[config.mk]
export PLATFORM = asap7
export DESIGN_NAME = timed_delay_queue
export DESIGN_NICKNAME = d
export VERILOG_FILES = /design/src/rtl/timed_delay_queue.sv
export SDC_FILE = /design/constraint.sdc
export NUM_CORES = 1
export LEC_CHECK = 0
export ABC_AREA = 1
export BUFFER_PORTS_ARGS = -buffer_cell BUFx3_ASAP7_75t_R
export CELL_PAD_IN_SITES_DETAIL_PLACEMENT = 0
export CELL_PAD_IN_SITES_GLOBAL_PLACEMENT = 1
export CORE_ASPECT_RATIO = 0.75
export CORE_MARGIN = 1
export CORE_UTILIZATION = 45
export CORNER = BC
export CTS_BUF_LIST = BUFx8_ASAP7_75t_R
export DETAILED_ROUTE_END_ITERATION = 16
export PLACE_DENSITY_LB_ADDON = 0.1
export SYNTH_ARGS = -nofsm -noshare
export SYNTH_HDL_FRONTEND = slang
export SYNTH_SLANG_ARGS = --single-unit
[constraint.sdc]
# times in ps, capacitances in fF
create_clock -name clk -period 312 [get_ports clk]
set_input_delay 31.2 -clock clk [delete_from_list [all_inputs] [get_ports clk]]
set_output_delay 31.2 -clock clk [all_outputs]
set_load 5 [all_outputs]
[src/rtl/timed_delay_queue.sv]
`default_nettype none
// ============================================================================
// Module   : timed_delay_queue
// Purpose  : In-order FIFO where every entry carries its own release delay.
//            An entry pushed with delay D becomes visible at the output
//            max(D,1) cycles after its push edge. Entries leave strictly in
//            push order, so a matured entry waits behind an unmatured head.
// Ports    : clk        - single clock, rising-edge
//            rst_n      - asynchronous active-low reset
//            in_valid   - upstream offers an entry
//            in_ready   - queue can store an entry (not full)
//            in_data    - entry payload
//            in_delay   - requested delay for this entry
//            out_valid  - head entry stored and matured
//            out_ready  - downstream takes the head entry
//            out_data   - head entry payload
//            count      - number of stored entries (0..DEPTH)
// Revision : 1.0 - initial release
// ============================================================================
module timed_delay_queue #(
  parameter int WIDTH = 32,
  parameter int DEPTH = 8,
  parameter int DLY_W = 8
) (
  input  logic                       clk,
  input  logic                       rst_n,
  input  logic                       in_valid,
  output logic                       in_ready,
  input  logic [WIDTH-1:0]           in_data,
  input  logic [DLY_W-1:0]           in_delay,
  output logic                       out_valid,
  input  logic                       out_ready,
  output logic [WIDTH-1:0]           out_data,
  output logic [$clog2(DEPTH):0]     count
);

  localparam int c_PTR_W = $clog2(DEPTH);
  localparam int c_CNT_W = c_PTR_W + 1;

  logic [WIDTH-1:0]   r_data [DEPTH];
  logic [DLY_W-1:0]   r_rem  [DEPTH];
  logic [c_PTR_W-1:0] r_wr_ptr;
  logic [c_PTR_W-1:0] r_rd_ptr;
  logic [c_CNT_W-1:0] r_count;

  logic               w_push;
  logic               w_pop;
  logic [DLY_W-1:0]   w_load_rem;

  // Flow control is derived from stored state only; a pop in the same cycle
  // never opens a slot for a push when the queue is full.
  assign in_ready  = (r_count != c_CNT_W'(DEPTH));
  assign out_valid = (r_count != '0) && (r_rem[r_rd_ptr] == '0);
  assign out_data  = r_data[r_rd_ptr];
  assign count     = r_count;

  assign w_push = in_valid && in_ready;
  assign w_pop  = out_valid && out_ready;

  // The push edge itself counts as the first cycle of the delay, so the
  // counter starts at D-1; D=0 behaves like D=1.
  assign w_load_rem = (in_delay == '0) ? '0 : (in_delay - 1'b1);

  // Remaining-cycle counters: every slot ticks down toward zero each edge.
  // Slots that hold no entry also tick, which is harmless because a push
  // always reloads the slot it writes.
  always_ff @(posedge clk or negedge rst_n) begin
    if (!rst_n) begin
      for (int i = 0; i < DEPTH; i++) begin
        r_rem[i] <= '0;
      end
    end else begin
      for (int i = 0; i < DEPTH; i++) begin
        if (w_push && (r_wr_ptr == c_PTR_W'(i))) begin
          r_rem[i] <= w_load_rem;
        end else if (r_rem[i] != '0) begin
          r_rem[i] <= r_rem[i] - 1'b1;
        end
      end
    end
  end

  // Payload storage needs no reset: a slot is only read once count covers it.
  always_ff @(posedge clk) begin
    for (int i = 0; i < DEPTH; i++) begin
      if (w_push && (r_wr_ptr == c_PTR_W'(i))) begin
        r_data[i] <= in_data;
      end
    end
  end

  // Pointers wrap naturally because DEPTH is a power of two; the extra count
  // bit tells full from empty.
  always_ff @(posedge clk or negedge rst_n) begin
    if (!rst_n) begin
      r_wr_ptr <= '0;
      r_rd_ptr <= '0;
      r_count  <= '0;
    end else begin
      if (w_push) begin
        r_wr_ptr <= r_wr_ptr + 1'b1;
      end
      if (w_pop) begin
        r_rd_ptr <= r_rd_ptr + 1'b1;
      end
      case ({w_push, w_pop})
        2'b10:   r_count <= r_count + 1'b1;
        2'b01:   r_count <= r_count - 1'b1;
        default: r_count <= r_count;
      endcase
    end
  end

endmodule
`default_nettype wire

==> reports/metrics.cfg, run 1 <==
[grt]
grt.overflow.total = 0
grt_pass1_wl_um = 9010
grt_use_total_pct = 11.4
grt_pass1_vias = 15306
grt_max_degree = 79

[outcome]
status = finished clean

[drt]
wire_per_inst_um = 2.76
drt-vias-per-instance = 7.87
m4_length_um = 583
drc = 0
wl_m3_um = 2810
wl_um = 6290
drt_iter0_markers = 460
drtPass1Iterations = 4
ant_nets = 0
vias = 17955
wirelength_m2_um = 2780

[die]
coreArea_um2 = 523
die_area_um2 = 625
fp.dieW_um = 28.5
die_y_um = 21.9
io_pins = 82
start_util_pct = 45.5
rows = 73

[power]
ir_worst_vdd_mv = 9.83
power_leakage_uw = 0.149
power_density_nw_per_um2 = 35500
power.total_uw = 9380

[flow_run]
maxCapViolCount = 0

[logic_synthesis]
netlist_instances = 1891
synthTopCellsByCount = 380 x AO21x1, 302 x INVx1, 270 x AND3x1
ys_seq_area_share_pct = 43.2
ys_types = 43
ys_ff_latch = 330
yosysTopAreaCell = DFFHQNx1
synthArstFlopShare_pct = 22.4
synth-main-ff-cell = DFFHQNx1
netlist_area_um2 = 238
yosys.area.top_type_share_pct = 31.4
synthAdderAreaFrac_pct = 0.0859
yosys-top-cells-area = DFFHQNx1 31%, AO21x1 14%, DFFASRHQNx1 12%
yosys.area_share.simple_pct = 19.7
avgSynthCellArea_um2 = 0.126
synth_comb_area_leader = compound AO/OA/AOI/OAI gates
ys_warn_count = 1
synth_compound_area_share_pct = 25.5
synth_xor_area_share_pct = 1.23
yosysMostFrequentCell = AO21x1

[sta]
worstMarginPinSlew_ps = 216
post-route-min-period_ps = 304
finalSetupViolCount = 0
min_period_over_period_pct = 97.3
timing.fmax_mhz = 3290
finalWorstSetupSlack_ps = 8.30
fin_tns_setup_ps = 0
slew_viol_final = 0
worst_clock_skew_ps = 4.12
slew-limit-headroom_pct = 32.5
hold_violations = 0

[critical_path]
regToRegEndpoint = count[2]$_DFFE_PN0P_
critPathMaxFanout = 33
arrival_ps = 273
crit_type = reg2out
endpoint_kind = output port
cp.required_ps = 281
crit_path_start_kind = flop
r2r_slack_ps = 16
reg2reg_depth = 16
timing.rr.start = r_rd_ptr[1]$_DFFE_PN0P_

[clock_tree]
ctsLongestPathBuffers = 3
htree_levels = 2
cts_tree = done
cts-root-buf = BUFx8
cts.clk_slew.worst_paths_ps = 12
numCtsBuffers = 40
cts.sinks = 330
clock_latency_ps = 65

[finish]
num_antenna_cells = 0
final_util_pct = 50.6
nNetsFinal = 2117
drive_above_1_share_pct = 19.6
nFillCells = 2811
area_growth_pct = 11.1

[placement]
place_congestion = 0.551
hpwlAfterDp_um = 3420
port_buffers = 81
post-place-ws_ps = 26.6

[worst_hold_path]
hold_path_class = in2async

==> worst max path at each step <==
stage,from,endpoint,depth (start not counted)
global route,r_rd_ptr[1]$_DFFE_PN0P_,out_data[10],7
CTS,r_rd_ptr[1]$_DFFE_PN0P_,out_data[4],7
finish,r_rd_ptr[1]$_DFFE_PN0P_,out_data[6],7
floorplan,r_rd_ptr[0]$_DFFE_PN0P_,count[2]$_DFFE_PN0P_,16
global placement,r_rd_ptr[0]$_DFFE_PN0P_,count[2]$_DFFE_PN0P_,15
detailed placement,r_rd_ptr[1]$_DFFE_PN0P_,count[2]$_DFFE_PN0P_,14
==> layout make-up <==
type	instances	area, um2	share of cell area [%]
Timing Repair Buffer	194	18.3	6.92
Tie cell	74	3.24	1.23
Clock inverter	22	1.44	0.546
Multi-Input combinational cell	1119	111	42.1
Inverter	313	14.0	5.30
Tap cell	183	5.34	2.02
Sequential cell	330	103	38.9
Clock buffer	46	8.05	3.05
==> state kept, by name (all words and copies together) (netlist names) <==
| register | count |
|---|---|
| r_data | 256 |
| r_rem | 64 |
| r_wr_ptr | 3 |
| count | 4 |
| r_rd_ptr | 3 |
==> where the power goes <==
part / switching (uW) / internal (uW)
clock network: 608 / 687
logic: 2540 / 2180
registers: 399 / 2970
total: 3550 / 5840
==> worst max-delay path: stages (launching register included) <==
cell and delay (ps):
DFFASRHQNx1 56, BUFx6f 22, NOR2x2 14, BUFx16f 21
AO22x2 28, AO21x1 16, OA22x2 19, BUFx4f 17
==> cells by family (layout without fill, tap and decap cells) <==
family | Yosys count | in the layout
compound gates | 592 | 592
simple gates | 508 | 508
buf+inv | 441 | 575
flops | 330 | 330
xor+xnor | 18 | 18
fa+ha+maj | 1 | 1
other cells | 1 | 74
==> metrics by stage <==
stage               std cells  area, um2  hold slack [ps]
global route             2281        264             1.97
CTS                      2262        261             2.03
floorplan                1964        241             14.3
finish                   2281        264             1.64
detailed placement       2138        247             42.7
global placement         2138        247             42.2
==> cell usage in the layout (no fill, tap or decap), types with 31 or more instances in the layout <==
master,instances
AND2x2,35
AND3x1,270
AO21x1,380
AO221x1,44
AO22x1,40
AOI21x1,31
BUFx2,54
BUFx3,114
BUFx8,48
DFFASRHQNx1,74
DFFHQNx1,256
INVx1,316
NAND2x1,51
NOR2x1,101
OA22x2,35
TIEHIx1,74
==> layer usage <==
| layer | vias to the layer above | part of all wire [%] | GRT usage [%] |
|---|---|---|---|
| M1 | 6614 | - | - |
| M6 | 0 | 0 | 0 |
| M5 | 0 | 1.9 | 1.87 |
| M2 | 10152 | 44 | 30.5 |
| M3 | 1062 | 45 | 21.3 |
| M7 | - | 0 | 0 |
| M4 | 127 | 9.3 | 2.39 |
==> timing repair <==
item	CTS	global route
hold endpoints to repair	278	0
pin swaps	0	9
hold buffers	54	0
endpoints found under the setup margin	32	33
gates resized for setup	17	30
setup buffers	1	14
gates cloned	1	5
(Power assumes the default switching activity.)
==> inputs of run 2 (changes only) <==
Settings changed: CORE_UTILIZATION 45 to 25.
==> run 2 against run 1 <==
The run now ends with negative setup slack unresolved. Utilization down 22 points. Sequential power about the same. Worst setup slack got worse by 9.5 ps. Combinational power grew 7.8%. Clock power about the same. First-iteration DRC count is 12% lower.
==> reports/metrics.cfg, run 2 (same netlist as run 1, synthesis figures left out) <==
[outcome]
status = complete, but fails checks  ; was finished clean
violations = negative setup slack

[drt]
vias = 18111  ; was 17955
drc = 0  ; unchanged
wl_um = 7580  ; was 6290 um
drt-vias-per-instance = 7.55  ; was 7.87
drt_iter0_markers = 403  ; was 460
drtPass1Iterations = 3  ; was 4
wire_per_inst_um = 3.16  ; was 2.76 um
ant_nets = 0  ; unchanged

[placement]
hpwlAfterDp_um = 4090  ; was 3420 um
port_buffers = 81  ; unchanged
place_congestion = 0.546  ; was 0.551

[clock_tree]
htree_levels = 2  ; unchanged
clock_latency_ps = 66  ; was 65 ps
cts.clk_slew.worst_paths_ps = 13  ; was 12 ps
numCtsBuffers = 42  ; was 40
cts_tree = done  ; unchanged
cts-root-buf = BUFx8  ; unchanged
cts.sinks = 330  ; unchanged
ctsLongestPathBuffers = 3  ; unchanged

[die]
start_util_pct = 25.3  ; was 45.5%
fp.dieW_um = 37.6  ; was 28.5 um
rows = 98  ; was 73
io_pins = 82  ; unchanged
coreArea_um2 = 940  ; was 523 um2
die_area_um2 = 1080  ; was 625 um2
die_y_um = 28.7  ; was 21.9 um

[sta]
worstMarginPinSlew_ps = 254  ; was 216 ps
timing.fmax_mhz = 3190  ; was 3290 MHz
post-route-min-period_ps = 313  ; was 304 ps
hold_violations = 0  ; unchanged
slew_viol_final = 0  ; unchanged
min_period_over_period_pct = 100  ; was 97.3%
rsz0062_at_grt = yes
slew-limit-headroom_pct = 20.8  ; was 32.5%
worst_clock_skew_ps = 4.64  ; was 4.12 ps
finalSetupViolCount = 3  ; was 0
finalWorstSetupSlack_ps = -1.16  ; was 8.30 ps

[worst_hold_path]
hold_path_class = in2async  ; unchanged

[power]
power_density_nw_per_um2 = 35900  ; was 35500 nW/um2
ir_worst_vdd_mv = 7.92  ; was 9.83 mV
power_leakage_uw = 0.155  ; was 0.149 uW
power.total_uw = 9770  ; was 9380 uW

[grt]
grt_use_total_pct = 8.24  ; was 11.4%
grt.overflow.total = 0  ; unchanged
grt_pass1_wl_um = 10600  ; was 9010 um
grt_max_degree = 75  ; was 79
grt_pass1_vias = 15993  ; was 15306

[finish]
final_util_pct = 29.0  ; was 50.6%
regMostFlops = r_data  ; unchanged
final_common_cell = AO21x1  ; unchanged
num_antenna_cells = 0  ; unchanged
nNetsFinal = 2169  ; was 2117
largest_reg_flops = 256  ; unchanged
drive_above_1_share_pct = 22.3  ; was 19.6%
final_cell_mix = 380 x AO21x1, 322 x INVx1, 270 x AND3x1, 256 x DFFHQNx1, 108 x BUFx3  ; was 380 x AO21x1, 316 x INVx1, 270 x AND3x1, 256 x DFFHQNx1, 114 x BUFx3
area_growth_pct = 14.6  ; was 11.1%

[critical_path]
cp.required_ps = 281  ; about the same
critPathMaxFanout = 10  ; was 33
endpoint_kind = output port  ; unchanged
arrival_ps = 282  ; was 273 ps
crit_type = reg2out  ; unchanged
crit_path_start_kind = flop  ; unchanged

[flow_run]
maxCapViolCount = 0  ; unchanged

==> run 2: changes by cell type in the layout (fill, tap and decap cells not counted), sizes merged <==
cell	before	now
CKINVDC	1	0
INV	334	340
BUF	240	289
==> run 2: critical path, stage by stage (launching register included) <==
cell	delay, ps
DFFASRHQNx1	47
BUFx3	21
INVx4	7
NOR2x2	19
BUFx6f	21
AO22x1	26
AO221x1	24
OA22x2	22
BUFx3	18
==> run 2: path summary, 6_finish.rpt <==
kind	startpoint	cells after the start	slack [ps]	end
worst min-delay path	rst_n	2	3	r_rem[1]$_DFFE_PN0P_
max in group asynchronous	rst_n	2	243	r_rem[28]$_DFFE_PN0P_
worst max-delay path	r_rd_ptr[1]$_DFFE_PN0P_	8	-1	out_data[1]
min in group clk	in_data[30]	4	6	r_data[3][30]$_DFFE_PP_
worst min register to register	count[1]$_DFFE_PN0P_	1	43	count[1]$_DFFE_PN0P_
worst max register to register	r_rd_ptr[1]$_DFFE_PN0P_	18	13	count[2]$_DFFE_PN0P_
==> run 2: power by group <==
group	switching, uW	internal [uW]	leakage [uW]	total, uW
Clock	632	673	0.00749	1310
Sequential	396	2970	0.0490	3370
Combinational	2690	2400	0.0985	5090
Total	3720	6050	0.155	9770
==> run 2: timing repair <==
| action | in CTS | in global routing |
|---|---|---|
| cloned | 7 | 2 |
| setup buffers | 17 | 9 |
| pin swaps | 28 | 18 |
| endpoints found under the hold margin | 283 | 0 |
| hold buffers | 82 | 0 |
| resized for setup | 88 | 33 |
| setup endpoints to repair | 33 | 33 |
==> run 2: metal layers <==
metal / track usage [%] / routed length [um]
M7: 0 / 0
M6: 0 / 0
M5: 1.47 / 158
M4: 1.58 / 440
M3: 14.9 / 3270
M2: 22.5 / 3710
==> run 2: final cells by class <==
class | count | area, um2
clock buffers | 45 | 7.87
clock inverters | 27 | 1.36
fillers | 4454 | 668
inverters | 313 | 14.0
multi-input cells | 1119 | 111
flip-flops and latches | 330 | 103
well taps | 246 | 7.17
tie cells | 74 | 3.24
repair buffers | 244 | 24.6
==> run 2: through the flow <==
step	std cells	worst slack, ps	setup TNS, ps	hold slack (ps)	instance area (um2)
after CTS	2387	-5.51	-40.8	0.0542	270
final	2398	-1.16	-1.88	2.71	272
after global routing	2398	-11.1	-212	1.42	272
after global placement	2209	30.0	0	42.8	250
after detailed placement	2209	31.1	0	43.3	250
after floorplan	1964	27.6	0	14.3	241
